$ cat config.mk
export PLATFORM = asap7
export DESIGN_NAME = sprite_anim_sequencer
export DESIGN_NICKNAME = d
export VERILOG_FILES = /design/src/rtl/sprite_anim_pkg.sv /design/src/rtl/sprite_addr_gen.sv /design/src/rtl/sprite_anim_sequencer.sv
export SDC_FILE = /design/constraint.sdc
export NUM_CORES = 1
export LEC_CHECK = 0
export ABC_AREA = 1
export ABC_CLOCK_PERIOD_IN_PS = 900
export BUFFER_PORTS_ARGS = -buffer_cell BUFx4_ASAP7_75t_R
export CAP_MARGIN = 5
export CORE_MARGIN = 1.2
export CORE_UTILIZATION = 60
export CORNER = TC
export DETAILED_ROUTE_END_ITERATION = 7
export PLACE_DENSITY = 0.8
export SLEW_MARGIN = 20
export SYNTH_ARGS = -nofsm -noshare
export SYNTH_HDL_FRONTEND = slang
export SYNTH_SLANG_ARGS = --single-unit
$ cat constraint.sdc
# times in ps, capacitances in fF
create_clock -name frame_Clk -period 900 [get_ports frame_Clk]
set_clock_uncertainty 15 [all_clocks]
set_input_delay 45 -clock frame_Clk [delete_from_list [all_inputs] [get_ports frame_Clk]]
set_output_delay 45 -clock frame_Clk [all_outputs]
set_load 3 [all_outputs]
$ cat src/rtl/sprite_anim_pkg.sv
// Shared types and screen constants for the sprite animation sequencer and its address generator.
package sprite_anim_pkg;

  typedef enum logic [1:0] {
    LOOP     = 2'd0,
    PINGPONG = 2'd1,
    ONESHOT  = 2'd2
  } anim_mode_t;

  typedef enum logic [1:0] {
    IDLE = 2'd0,
    FWD  = 2'd1,
    REV  = 2'd2,
    DONE = 2'd3
  } seq_state_t;

  localparam int SCREEN_W = 640;
  localparam int SCREEN_H = 480;
  // One bit wider than the screen so PlayerX+SPRITE_W-1 never wraps past the right/bottom edge.
  localparam int CMP_W = $clog2((SCREEN_W > SCREEN_H) ? SCREEN_W : SCREEN_H) + 1;

endpackage

$ cat src/rtl/sprite_addr_gen.sv
// Window compare, frame-boundary bank/frame latch and registered sprite-ROM address.
// SPRITE_MIRROR_EN: left-facing pixels read the right bank with the column mirrored.
module sprite_addr_gen
  import sprite_anim_pkg::*;
#(
  parameter int SPRITE_W     = 40,
  parameter int SPRITE_H     = 40,
  parameter int RIGHT_OFFSET = 0,
  parameter int LEFT_OFFSET  = 6400,
  parameter int ADDR_W       = 21
) (
  input  logic              clk_i,
  input  logic              rst_i,
  input  logic [3:0]        frame_i,
  input  logic              dir_i,
  input  logic [9:0]        draw_x_i,
  input  logic [9:0]        draw_y_i,
  input  logic [9:0]        player_x_i,
  input  logic [9:0]        player_y_i,
  output logic              on_o,
  output logic [ADDR_W-1:0] addr_o
);

  logic [3:0]        disp_frame_q;
  logic              disp_dir_q;
  logic              on_q;
  logic [ADDR_W-1:0] addr_q;

  logic [CMP_W-1:0]  dx, dy, px, py, col, row;
  logic [ADDR_W-1:0] base, addr_d;
  logic              on_d;

  always_comb begin
    dx  = CMP_W'(draw_x_i);
    dy  = CMP_W'(draw_y_i);
    px  = CMP_W'(player_x_i);
    py  = CMP_W'(player_y_i);
    col = dx - px;
    row = dy - py;
`ifdef SPRITE_MIRROR_EN
    if (disp_dir_q) col = CMP_W'(SPRITE_W - 1) - col;
    base = ADDR_W'(RIGHT_OFFSET);
`else
    base = disp_dir_q ? ADDR_W'(LEFT_OFFSET) : ADDR_W'(RIGHT_OFFSET);
`endif
    on_d = (dx >= px) && (dx <= px + CMP_W'(SPRITE_W - 1)) &&
           (dy >= py) && (dy <= py + CMP_W'(SPRITE_H - 1));
    addr_d = '0;
    if (on_d)
      addr_d = base + ADDR_W'(disp_frame_q) * ADDR_W'(SPRITE_W * SPRITE_H)
             + ADDR_W'(row) * ADDR_W'(SPRITE_W) + ADDR_W'(col);
  end

  // Bank and frame only change at the top-left pixel so a frame is never drawn half-and-half.
  always_ff @(posedge clk_i) begin
    if (rst_i) begin
      disp_frame_q <= '0;
      disp_dir_q   <= 1'b0;
      on_q         <= 1'b0;
      addr_q       <= '0;
    end else begin
      if (draw_x_i == 10'd0 && draw_y_i == 10'd0) begin
        disp_frame_q <= frame_i;
        disp_dir_q   <= dir_i;
      end
      on_q   <= on_d;
      addr_q <= addr_d;
    end
  end

  assign on_o   = on_q;
  assign addr_o = addr_q;

endmodule

$ cat src/rtl/sprite_anim_sequencer.sv
// Frame sequencer (LOOP / PINGPONG / ONESHOT) driving a sprite-ROM address generator.
// Optional macro SPRITE_MIRROR_EN is handled inside sprite_addr_gen.
module sprite_anim_sequencer
  import sprite_anim_pkg::*;
#(
  parameter int FRAME_COUNT  = 4,
  parameter int HOLD_TICKS   = 4,
  parameter int SPRITE_W     = 40,
  parameter int SPRITE_H     = 40,
  parameter int RIGHT_OFFSET = 0,
  parameter int LEFT_OFFSET  = 6400,
  parameter int MODE         = 1,
  parameter int ADDR_W       = 21
) (
  input  logic              frame_Clk,
  input  logic              Reset,
  input  logic              frame_tick,
  input  logic              moving,
  input  logic              trigger,
  input  logic              playerDirection,
  input  logic [9:0]        DrawX,
  input  logic [9:0]        DrawY,
  input  logic [9:0]        PlayerX,
  input  logic [9:0]        PlayerY,
  output logic              playerOn,
  output logic [ADDR_W-1:0] spriteAddress,
  output logic [3:0]        frameIndex,
  output logic              anim_done
);

  localparam anim_mode_t MODE_E    = anim_mode_t'(MODE);
  localparam logic [3:0] LAST      = 4'(FRAME_COUNT - 1);
  localparam logic [3:0] HOLD_LAST = 4'(HOLD_TICKS - 1);

  seq_state_t state_q;
  logic [3:0] frame_q;
  logic [3:0] hold_q;
  logic       done_q;

  always_ff @(posedge frame_Clk) begin
    if (Reset) begin
      state_q <= IDLE;
      frame_q <= '0;
      hold_q  <= '0;
      done_q  <= 1'b0;
    end else if (MODE_E == ONESHOT) begin
      if (trigger && (state_q == IDLE || state_q == DONE)) begin
        state_q <= FWD;
        frame_q <= '0;
        hold_q  <= '0;
        done_q  <= 1'b0;
      end else if (frame_tick && state_q == FWD) begin
        if (hold_q != HOLD_LAST) begin
          hold_q <= hold_q + 4'd1;
        end else begin
          hold_q <= '0;
          if (frame_q == LAST) begin
            state_q <= DONE;
            done_q  <= 1'b1;
          end else begin
            frame_q <= frame_q + 4'd1;
          end
        end
      end
    end else if (!moving) begin
      state_q <= IDLE;
      frame_q <= '0;
      hold_q  <= '0;
    end else if (state_q == IDLE) begin
      state_q <= FWD;
      frame_q <= '0;
      hold_q  <= '0;
    end else if (frame_tick) begin
      if (hold_q != HOLD_LAST) begin
        hold_q <= hold_q + 4'd1;
      end else begin
        hold_q <= '0;
        if (MODE_E == LOOP) begin
          frame_q <= (frame_q == LAST) ? 4'd0 : frame_q + 4'd1;
        end else if (LAST == 4'd0) begin
          frame_q <= '0;
        end else if (state_q == FWD) begin
          if (frame_q == LAST) begin
            frame_q <= frame_q - 4'd1;
            state_q <= REV;
          end else begin
            frame_q <= frame_q + 4'd1;
          end
        end else begin
          if (frame_q == 4'd0) begin
            frame_q <= 4'd1;
            state_q <= FWD;
          end else begin
            frame_q <= frame_q - 4'd1;
          end
        end
      end
    end
  end

  assign frameIndex = frame_q;
  assign anim_done  = done_q;

  sprite_addr_gen #(
    .SPRITE_W    (SPRITE_W),
    .SPRITE_H    (SPRITE_H),
    .RIGHT_OFFSET(RIGHT_OFFSET),
    .LEFT_OFFSET (LEFT_OFFSET),
    .ADDR_W      (ADDR_W)
  ) u_addr (
    .clk_i     (frame_Clk),
    .rst_i     (Reset),
    .frame_i   (frame_q),
    .dir_i     (playerDirection),
    .draw_x_i  (DrawX),
    .draw_y_i  (DrawY),
    .player_x_i(PlayerX),
    .player_y_i(PlayerY),
    .on_o      (playerOn),
    .addr_o    (spriteAddress)
  );

endmodule

* After elaboration in Yosys (flattened, before gate mapping) *
Cells that the tools add are included.

operators by class
  add/subtract/negate cells = 10
  multiply operators = 2
  $lt $le $gt $ge = 4
  eq/ne operators = 6
  muxes and demuxes = 11
  bitwise operators = 3
  reduce and logical (&&, ||, !) cells = 17

operators with widths
  operator                                                                 number
  10-bit by 6-bit adder with 11-bit output, second input constant          2
  10-bit by 11-bit less-or-equal comparator with 1-bit output              2
  10-bit by 10-bit subtractor with 11-bit output                           2
  21-bit by 11-bit adder with 21-bit output                                1
  21-bit by 15-bit adder with 21-bit output                                1
  21-bit by 17-bit adder with 21-bit output                                1
  10-bit >= comparator                                                     2
  10-bit zero test                                                         2
  4-bit two-way mux                                                        4
  11-bit by 3-bit multiplier with 14-bit output, second input constant     1
  13-bit two-way mux                                                       1
  4-bit by 5-bit multiplier with 9-bit output, second input constant       1
  4-bit by 1-bit adder with 4-bit output, second input constant            2
  4-bit AND reduction                                                      2
  2-bit two-way mux                                                        3
  4-bit by 2-bit equality test with 1-bit output, second input constant    1
  1-bit logical AND                                                        4
  4-bit zero test                                                          1
  4-bit by 2-bit inequality test with 1-bit output, second input constant  1
  2-bit nonzero test                                                       2
  2-bit OR reduction                                                       2
  4-bit by 1-bit subtractor with 4-bit output, second input constant       1
  1-bit two-way mux                                                        3
  3-bit by 2-bit inequality test with 1-bit output, second input constant  1
  other kinds (8)                                                          10

word-level totals
  flip-flop bits (word level) = 37
  input bits = 46
  output and inout bits = 27
  word-level logic and storage cells = 61

* Logic depth before layout (Yosys ltp) *
Gate-level depths: netlist (run 1).

  depth in word-level cells = 7
  gate-level depth with buffers = 28

* Modules after synthesis *
Synthesis (run 1) repeated with hierarchy kept, for this count alone.

unflattened totals
  cells, all modules = 710
  area total of the unflattened synthesis = 77.187 sq um

by module, submodules not included
  module                 times used  cells an instance  area each (sq um)  sequential area each (sq um)
  sprite_addr_gen        1           622                66.266             6.707
  sprite_anim_sequencer  1           88                 10.920             2.916

* Worst setup path after synthesis (run 1) *
OpenSTA, ideal clock, no wires.

  path type = input port to flip-flop
  from = input port DrawY[5]
  to = register u_addr.addr_q[15], in the netlist u_addr.addr_o[15]
  library setup time = 20.3 ps
  data arrival time = 694.0 ps
  setup slack = 170.7 ps
  cell stages on the path = 21
  path through = BUFx6f -> XOR2x2 -> NOR2x1 -> AOI21x1 -> OAI21x1 -> AO221x1 -> OA21x2 -> FAx1 -> XOR2x1 -> XOR2x2 -> XNOR2x2 -> FAx1 -> XOR2x2 -> AND2x2 -> NOR2x1 -> AOI21x1 -> INVx1 -> AOI21x1 -> OAI21x1 -> AND2x2 -> NOR2x2

between the ends
  word-level cells in the longest chain between the ends = 5

ends and longest elaborated chain
  element                                                                            line                         RTL
  start: declaration                                                                 sprite_anim_sequencer.sv:22  input logic [9:0] DrawY,
  branches (longest 5 deep; another with 21-bit by 17-bit adder with 21-bit output)  n/a
  end signal: assignment                                                             sprite_addr_gen.sv:67        addr_q <= addr_d;
  end: declaration                                                                   sprite_addr_gen.sv:27        logic [ADDR_W-1:0] addr_q;

Parallel ways; which one is timed is not known.
A chain may end at the register's enable or synchronous reset.

* Worst setup path in the final report (run 1) *
Ends and elaborated chain as after synthesis.

==> metrics, run 1 <==
status complete, no violations; critical hold path startpoint frame_tick; Routed Antenna Nets 0; Nets 836; Power per Cell Area 3920 nW/um^2; gr ovfl total 0; CTS tree built; top cell type's share of synthesized area 12.6%; CP arrival 757 ps; Final Max Tran Viols 0; Die W 13.7 um; CP max FO 8; Tmin final 729 ps; Port Buffer Count 66; final hold vios 0; die area 187 um^2; Synth area leader DFFHQNx1; unrepaired setup endpoints after global routing false; Worst slew margin 66.0%; dpl hpwl 1.19 mm; Synth Cell Area 76.5 um^2; flip-flop and latch area 9.62 um^2; cell count after synthesis 712; via count 5,484; Ys Warns 1; largest net degree at the start of global routing 14; final RePlAce weighted congestion 0.560; M2 WL 461 um; ranking of synthesized cells by area DFFHQNx1 13%, XOR2x2 11%, NOR2x1 10%; share of cells above drive strength 1 29.3%; GRT Total Usage 8.64%; DR WL/cell 1.50 um; final setup fails 0; most frequent cell after synthesis INVx1; routed wl M4 104 um; launch point of the worst path DrawY[5]; setup bufs post-CTS 0; startpoint types input port; Site Rows 41; Ports 73; Max IR drop VDD 2.80 mV; DR vias/cell 6.41; Achievable Freq 1370 MHz; worst-case clock buffer depth 2; Hold Buf Count CTS 0; Seq/Total Area, Yosys 12.6%; Starting Density 61.5%; Synth async-reset ratio 0%; Residual DRC 0; Synth Register Bits 33; first-pass GRT wire length 2.28 mm; P_leak 69.1 nW; cts bufs inserted 5; r2r startpoint u_addr.disp_frame_q[0]; H-tree depth 2; Pre-antenna DRT Iters 3; synth cell count leaders 124 x INVx1, 89 x NOR2x1, 81 x NAND2x1; 1st-iter DRT viols 55; Setup Crit Path Kind input port to register; Worst Setup End Kind register; total negative slack 0 ps; Synth Flop Type DFFHQNx1; worst skew pair latency 55 ps; WL M3 691 um; CTS sink cnt 33; # diodes 0; Multi-input gate area 59.2 um^2; fin worst setup slack 171 ps; area growth from synthesis to layout 11.6%; number of global-route vias before repair 5,564; clk slew on worst S/H paths 22 ps; CTS resizes 0; maxcap violations 0; synth unique cells 39; total core area 124 um^2; Setup WS pre-CTS 105 ps; CP required 928 ps; Root Buffer BUFx4; final WL 1.28 mm; syn avg cell area 0.107 um^2; Layout fillers 689; fin crit share 81.0%; Die Y 13.7 um; Tightest Pin Transition 109 ps; Hold Crit Class input port to register
-- sequential cells by signal (all words and copies together), names as in the netlist --
name	count
frameIndex	4
hold_q	4
state_q	2
u_addr.addr_o	17
u_addr.disp_dir_q	1
u_addr.disp_frame_q	4
u_addr.on_o	1
-- layer usage --
layer / share of wire, % / vias up / track usage, %
M6: 0 / 0 / 0
M2: 36 / 2920 / 17.5
M1: - / 2330 / -
M7: 0 / - / 0
M5: 1.8 / 0 / 1.18
M3: 54 / 199 / 20.1
M4: 8.1 / 35 / 2.61
-- power breakdown --
part	internal, W	switching, W
sequential	0.0000450	0.000000302
combinational	0.000111	0.000139
clock	0.0000222	0.0000165
-- worst paths after layout --
path / to / slack (ps) / cells after the start
max: u_addr.addr_o[15] / 171 / 21
min reg2reg: state_q[1] / 55 / 2
min: hold_q[0] / 9 / 3
max reg2reg: u_addr.addr_o[14] / 341 / 17
-- worst max-delay path, cell delays in order --
cell	delay (ps)
BUFx4	30
XOR2x2	50
NOR2x1	23
AOI21x1	22
OAI21x1	25
AO221x1	36
OA21x2	20
FAx1	90
XOR2x1	51
XOR2x2	48
XNOR2x2	40
FAx1	87
XOR2x2	45
AND2x2	26
NOR2x1	14
AOI21x1	12
INVx1	14
AOI21x1	21
OAI21x1	16
AND2x2	25
NOR2x2	10
-- final cells by class --
| cell class | instances | area share [%] |
|---|---|---|
| Tie cell | 5 | 0.256 |
| Multi-Input combinational cell | 527 | 69.3 |
| Timing Repair Buffer | 67 | 7.99 |
| Clock buffer | 6 | 1.11 |
| Tap cell | 82 | 2.80 |
| Clock inverter | 2 | 0.205 |
| Inverter | 134 | 7.07 |
| Sequential cell | 33 | 11.3 |
-- stage by stage --
stage / power [W] / util (%) / area [um^2] / cells / hold slack [ps]
finish: 0.000335 / 68.7 / 85.4 / 856 / 8.78
global route: 0.000350 / 68.7 / 85.4 / 856 / 8.52
CTS: 0.000337 / 68.7 / 85.4 / 856 / 8.45
detailed placement: 0.000299 / 67.8 / 84.3 / 848 / 52.6
global placement: 0.000296 / 67.8 / 84.3 / 848 / 52.9
floorplan: 0.000276 / - / 76.7 / 716 / 45.5
-- logic make-up after synthesis --
logic type / Yosys count / synth area share (%)
AOI/OAI and AO/OA: 182 / 27.2
xor gates and xnor gates: 71 / 14.9
adders and majority gates: 19 / 4.88
buffers and inverters: 151 / 10.1
DFF: 33 / 12.6
other: 1 / 0.0572
and+or+nand+nor: 255 / 30.3
-- placed cells by master (no fill, tap or decap), types with 18 or more instances in the layout --
cell	count
AO21x1	22
AND3x1	19
OAI21x1	53
NOR2x1	89
OA21x2	21
DFFHQNx1	33
XOR2x2	51
AOI21x1	62
XNOR2x2	18
AND2x2	28
INVx1	124
NAND2x1	81
BUFx4	71
(Power assumes the default switching activity.)
==> run 2, diff against run 1 <==
--- a/config.mk
+++ b/config.mk
@@ -6,7 +6,7 @@
 export NUM_CORES = 1
 export LEC_CHECK = 0
 export ABC_AREA = 1
-export ABC_CLOCK_PERIOD_IN_PS = 900
+export ABC_CLOCK_PERIOD_IN_PS = 710
 export BUFFER_PORTS_ARGS = -buffer_cell BUFx4_ASAP7_75t_R
 export CAP_MARGIN = 5
 export CORE_MARGIN = 1.2
==> constraint.sdc (replaced) <==
# times in ps, capacitances in fF
create_clock -name frame_Clk -period 710 [get_ports frame_Clk]
set_clock_uncertainty 15 [all_clocks]
set_input_delay 35.5 -clock frame_Clk [delete_from_list [all_inputs] [get_ports frame_Clk]]
set_output_delay 35.5 -clock frame_Clk [all_outputs]
set_load 3 [all_outputs]
==> run 2 against run 1 <==
Clock power shrank 7.5%. Non-clock buffer count grew 24. Hold slack got worse by 4.0 ps. Final area rose by 2.0%. Combinational power grew 32%. Largest cell class unchanged. Routed wire length increased by 5.4%. Highest routed layer unchanged. Critical path type unchanged. Critical path depth is 4 higher. Die area unchanged. Core utilization up 1.4 points. Sequential cell count is the same.
==> metrics, run 2 (synthesized netlist as in run 1, its figures left out) <==
Final Max Tran Viols 0 (unchanged); CTS tree built; commonest non-fill, non-tap cell in the layout INVx1; area growth from synthesis to layout 13.8%; fin worst setup slack 39.0 ps (-132 ps); via count 5,645 (+2.9%); Psw 0.000200 W (+28%); Hold Crit Class input port to register; final WL 1.35 mm (+5.4%); gr ovfl total 0 (unchanged); Max stage delay cell, worst path FAx1; DR vias/cell 6.41 (+0.13%); P_int 0.000224 W (+25%); Tmin final 671 ps; Tightest Pin Transition 108 ps (-1.22 ps); Achievable Freq 1490 MHz; status complete, no violations; dpl hpwl 1.24 mm (+4.3%); Layout fillers 677 (-1.7%); CP max FO 4 (-4); clk slew on worst S/H paths 21 ps (-2 ps); max FFs per register 17 (unchanged); fin crit share 94.5%; 1st-iter DRT viols 98 (+78%); commonest cells after routing, fill and taps aside 124 x INVx1, 89 x NOR2x1, 81 x NAND2x1; Slowest Stage Delay on Critical Path 65 ps (-25 ps); Worst Setup End Kind register; first-pass GRT wire length 2.38 mm (+4.4%); Sw Ratio 47.2% (+0.53 points); startpoint types input port; Buf/Inv on CP 8 (+6); H-tree depth 2 (unchanged); unrepaired setup endpoints after global routing false; Die W 13.7 um (unchanged); Seq pwr share 13.6% (about the same); number of global-route vias before repair 5,651 (+1.6%); # diodes 0 (unchanged); maxcap violations 0 (unchanged); Ports 73 (unchanged); final hold vios 0 (unchanged); cts bufs inserted 5 (unchanged); total core area 124 um^2 (unchanged); Setup WS pre-CTS -38.4 ps (-143 ps); die area 187 um^2 (unchanged); worst hold slack 4.78 ps (-4.00 ps); Nets 860 (+2.9%); Starting Density 61.5% (unchanged); Power per Cell Area 4870 nW/um^2 (+24%); Residual DRC 0 (unchanged); final RePlAce weighted congestion 0.580 (+3.6%); family with the most delay on the worst path adder cells; Pre-antenna DRT Iters 4 (+1); DR WL/cell 1.53 um (+2.5%); Die Y 13.7 um (unchanged); largest net degree at the start of global routing 14 (unchanged); share of cells above drive strength 1 31.6% (+2.3 points); CP arrival 703 ps (-54 ps); Comb pwr share 78.0% (+3.1 points); P_leak 71.3 nW (+3.2%); GRT Total Usage 9.00% (+0.36 points); Setup Crit Path Kind input port to register; CTS sink cnt 33 (unchanged); Worst slew margin 66.4% (+0.38 points); Root Buffer BUFx4; CP required 742 ps (-186 ps); final setup fails 0 (unchanged); Port Buffer Count 66 (unchanged); Site Rows 41 (unchanged); Routed Antenna Nets 0 (unchanged); Max IR drop VDD 3.33 mV (+19%); worst-case clock buffer depth 2 (unchanged); clock share of power 8.5% (-3.1 points); worst skew pair latency 55 ps (about the same)
-- run 2: cell count changes in the layout (fill, tap and decap cells not counted) --
cell    change
INVx5       -1
BUFx24      -1
XOR2x2      +1
BUFx3      +23
BUFx4f      +1
BUFx2       +2
XOR2x1      -1
-- run 2: through the flow --
step / instance area (um^2) / TNS (ps) / utilization, % / cells / total power [W]
CTS: 86.9 / 0 / 69.9 / 878 / 0.000425
floorplan: 76.7 / 0 / - / 716 / 0.000350
global placement: 86.2 / -78.5 / 69.3 / 870 / 0.000385
finish: 87.1 / 0 / 70.1 / 880 / 0.000424
global route: 87.1 / 0 / 70.1 / 880 / 0.000442
detailed placement: 86.2 / -126 / 69.3 / 870 / 0.000391
-- run 2: routing by layer --
metal	share of wire (%)	up-vias	track usage (%)	routed length (um)
M7	0	-	0	0
M6	0	0	0	0
M5	1.9	0	1.33	26
M4	6.7	41	2.11	90
M3	54	220	20.7	731
M2	37	3003	18.9	500
M1	-	2381	-	-
-- run 2: worst paths after layout --
path                           from                 to  slack [ps]  cells after the start
max                      PlayerY[0]  u_addr.addr_o[14]          39                     25
min                 playerDirection  u_addr.disp_dir_q           5                      2
max reg2reg  u_addr.disp_frame_q[0]  u_addr.addr_o[14]         165                     17
min reg2reg               hold_q[1]          hold_q[1]          53                      2
-- run 2: cell type report --
cell class	count	area (um^2)	share of cell area [%]
Multi-Input combinational cell	527	59.2	67.9
Sequential cell	33	9.62	11.0
Timing Repair Buffer	91	8.91	10.2
Clock buffer	7	0.700	0.803
Clock inverter	1	0.0729	0.0837
Inverter	134	6.04	6.93
Tap cell	82	2.39	2.75
Tie cell	5	0.219	0.251
-- run 2: repair_timing --
item	CTS	global route
hold buffers	0	1
setup endpoints to repair	0	3
setup buffers	0	1
endpoints found under the hold margin	0	1
resized for setup	0	0
-- run 2: worst register-to-register path, stage delays in order (launching register included) --
cell      delay, ps
DFFHQNx1         85
FAx1             72
AND3x1           40
NOR2x1           18
FAx1             26
INVx1            19
FAx1             26
INVx1            17
FAx1             36
FAx1             32
AND2x2           30
INVx1            10
AO21x1           22
INVx1             9
AO21x1           23
OAI21x1          21
XNOR2x1          28
NOR2x1           12
-- run 2: power by group through the flow --
stage | Combinational [W] | Sequential (W) | Clock (W)
CTS | 0.000331 | 0.0000575 | 0.0000360
global route | 0.000348 | 0.0000575 | 0.0000373
floorplan | 0.000291 | 0.0000597 | 0
finish | 0.000331 | 0.0000575 | 0.0000358
global placement | 0.000325 | 0.0000598 | 0
detailed placement | 0.000331 | 0.0000598 | 0
==> run 3, diff against run 2 <==
--- a/config.mk
+++ b/config.mk
@@ -6,7 +6,7 @@
 export NUM_CORES = 1
 export LEC_CHECK = 0
 export ABC_AREA = 1
-export ABC_CLOCK_PERIOD_IN_PS = 710
+export ABC_CLOCK_PERIOD_IN_PS = 770
 export BUFFER_PORTS_ARGS = -buffer_cell BUFx4_ASAP7_75t_R
 export CAP_MARGIN = 5
 export CORE_MARGIN = 1.2
@@ -14,6 +14,7 @@
 export CORNER = TC
 export DETAILED_ROUTE_END_ITERATION = 7
 export PLACE_DENSITY = 0.8
+export RECOVER_POWER = 50
 export SLEW_MARGIN = 20
 export SYNTH_ARGS = -nofsm -noshare
 export SYNTH_HDL_FRONTEND = slang
==> constraint.sdc (replaced) <==
# times in ps, capacitances in fF
create_clock -name frame_Clk -period 770 [get_ports frame_Clk]
set_clock_uncertainty 15 [all_clocks]
set_input_delay 38.5 -clock frame_Clk [delete_from_list [all_inputs] [get_ports frame_Clk]]
set_output_delay 38.5 -clock frame_Clk [all_outputs]
set_load 3 [all_outputs]
==> run 3 against run 2 <==
Routed wire length down 2.7%. Core utilization decreased by 1.4 points. Highest routed layer unchanged. Final area decreased by 2.0%. Non-clock buffer count down 24. Cell count fell by 2.7%. Die area unchanged. Sequential share of layout area rose by 0.22 points. Power is 7.4% lower. Clock power rose by 27%. Worst setup slack gained 11 ps.
==> metrics, run 3 (synthesized netlist as in run 1, its figures left out) <==
CTS sink cnt 33 (unchanged); max FFs per register 17 (unchanged); gr ovfl total 0 (unchanged); DR WL/cell 1.53 um (about the same); Worst Setup End Kind register; commonest non-fill, non-tap cell in the layout INVx1; final hold vios 0 (unchanged); worst hold slack 1.53 ps (-3.25 ps); clock share of power 11.6% (+3.1 points); Sw Ratio 46.9% (-0.29 points); Routed Antenna Nets 0 (unchanged); Achievable Freq 1390 MHz; CP max FO 6 (+2); r2r startpoint u_addr.disp_frame_q[0]; Port Buffer Count 66 (unchanged); unrepaired setup endpoints after global routing false; Hold Buf Count CTS 0 (unchanged); number of global-route vias before repair 5,520 (-2.3%); final WL 1.31 mm (-2.7%); critical hold path startpoint frame_tick; Final Util 68.7% (-1.4 points); launch point of the worst path PlayerY[0]; die area 187 um^2 (unchanged); Starting Density 61.5% (unchanged); Tightest Pin Transition 122 ps (+14.1 ps); Pre-antenna DRT Iters 3 (-1); DR vias/cell 6.43 (+0.25%); setup bufs post-CTS 0 (unchanged); Root Buffer BUFx4; commonest cells after routing, fill and taps aside 124 x INVx1, 89 x NOR2x1, 81 x NAND2x1; via count 5,505 (-2.5%); P_leak 69.2 nW (-2.9%); CTS resizes 0 (unchanged); Final Max Tran Viols 0 (unchanged); CTS tree built; worst-case clock buffer depth 2 (unchanged); P_int 0.000208 W (-6.9%); share of cells above drive strength 1 29.3% (-2.3 points); Comb pwr share 75.0% (-3.0 points); clk slew on worst S/H paths 23 ps (+3 ps); Die Y 13.7 um (unchanged); Ports 73 (unchanged); Seq pwr share 13.5% (about the same); dpl cells 848 (-2.5%); Worst slew margin 62.0% (-4.4 points); worst skew pair latency 55 ps (about the same); 1st-iter DRT viols 44 (-55%); maxcap violations 0 (unchanged); fin crit share 93.5%; Layout fillers 741 (+9.5%); status complete, no violations; final setup fails 0 (unchanged); total core area 124 um^2 (unchanged); H-tree depth 2 (unchanged); first-pass GRT wire length 2.30 mm (-3.3%); fin cells 856 (-2.7%); largest net degree at the start of global routing 14 (unchanged); Die W 13.7 um (unchanged); # diodes 0 (unchanged); startpoint types input port; Tmin final 720 ps; final RePlAce weighted congestion 0.554 (-4.4%); Site Rows 41 (unchanged); Residual DRC 0 (unchanged); Setup Crit Path Kind input port to register; Hold Crit Class input port to register; area growth from synthesis to layout 11.6%; Psw 0.000184 W (-8.0%); Power per Cell Area 4600 nW/um^2 (-5.6%); cts bufs inserted 5 (unchanged); CP required 804 ps (+62 ps); dpl hpwl 1.21 mm (-2.3%); Max IR drop VDD 3.47 mV (+4.1%); GRT Total Usage 8.74% (-0.26 points); CP arrival 754 ps (+51 ps); Nets 836 (-2.8%)
-- run 3: cell types whose count changed in the layout (fill, tap and decap cells not counted), sizes merged --
cell / before / now
BUF: 98 / 73
INV: 135 / 136
-- run 3: worst paths after layout --
| check | slack (ps) | cells after the start | to |
|---|---|---|---|
| min reg2reg | 54 | 2 | hold_q[1] |
| min | 2 | 3 | hold_q[0] |
| max reg2reg | 204 | 17 | u_addr.addr_o[14] |
| max | 50 | 25 | u_addr.addr_o[14] |
-- run 3: cell type report --
| type | count | area (um^2) | share of cell area (%) |
|---|---|---|---|
| tie | 5 | 0.219 | 0.256 |
| inverter | 134 | 6.04 | 7.07 |
| clock inverter | 2 | 0.175 | 0.205 |
| timing repair buffer | 67 | 6.82 | 7.99 |
| clock buffer | 6 | 0.948 | 1.11 |
| multi-input combinational | 527 | 59.2 | 69.3 |
| tap | 82 | 2.39 | 2.80 |
| sequential | 33 | 9.62 | 11.3 |
-- run 3: power groups by stage --
stage | clock (W) | sequential (W) | combinational [W]
6_report | 0.0000454 | 0.0000529 | 0.000294
3_5_place_dp | 0 | 0.0000551 | 0.000295
2_1_floorplan | 0 | 0.0000551 | 0.000268
4_1_cts | 0.0000456 | 0.0000529 | 0.000295
5_1_grt | 0.0000470 | 0.0000529 | 0.000309
3_3_place_gp | 0 | 0.0000551 | 0.000290
-- run 3: stage by stage --
stage	setup TNS [ps]	setup slack [ps]	instance area, um^2	power (W)
after floorplan	0	47.2	76.7	0.000323
after global placement	0	1.32	84.3	0.000345
after detailed placement	-40.4	-16.9	84.3	0.000350
after CTS	0	41.6	85.4	0.000394
after global routing	0	8.66	85.4	0.000409
final	0	50.3	85.4	0.000392
-- run 3: metal layers --
layer	vias up	wire length [um]	track usage, %
M1	2331	-	-
M2	2916	456	17.8
M3	224	727	20.1
M4	34	108	2.75
M5	0	20	1.18
M6	0	0	0
M7	-	0	0
-- run 3: worst max-delay path, cell delays in order --
cell and delay (ps):
BUFx4 29, INVx3 11, NOR2x2 12, FAx1 99
INVx1 40, AOI21x1 20, OR3x1 33, NAND2x1 19
FAx1 62, AND3x1 46, NOR2x1 21, FAx1 26
INVx1 19, FAx1 27, INVx1 18, FAx1 38
FAx1 35, AND2x2 31, INVx1 10, AO21x1 23
INVx1 10, AO21x1 24, OAI21x1 22, XNOR2x1 28
NOR2x1 11
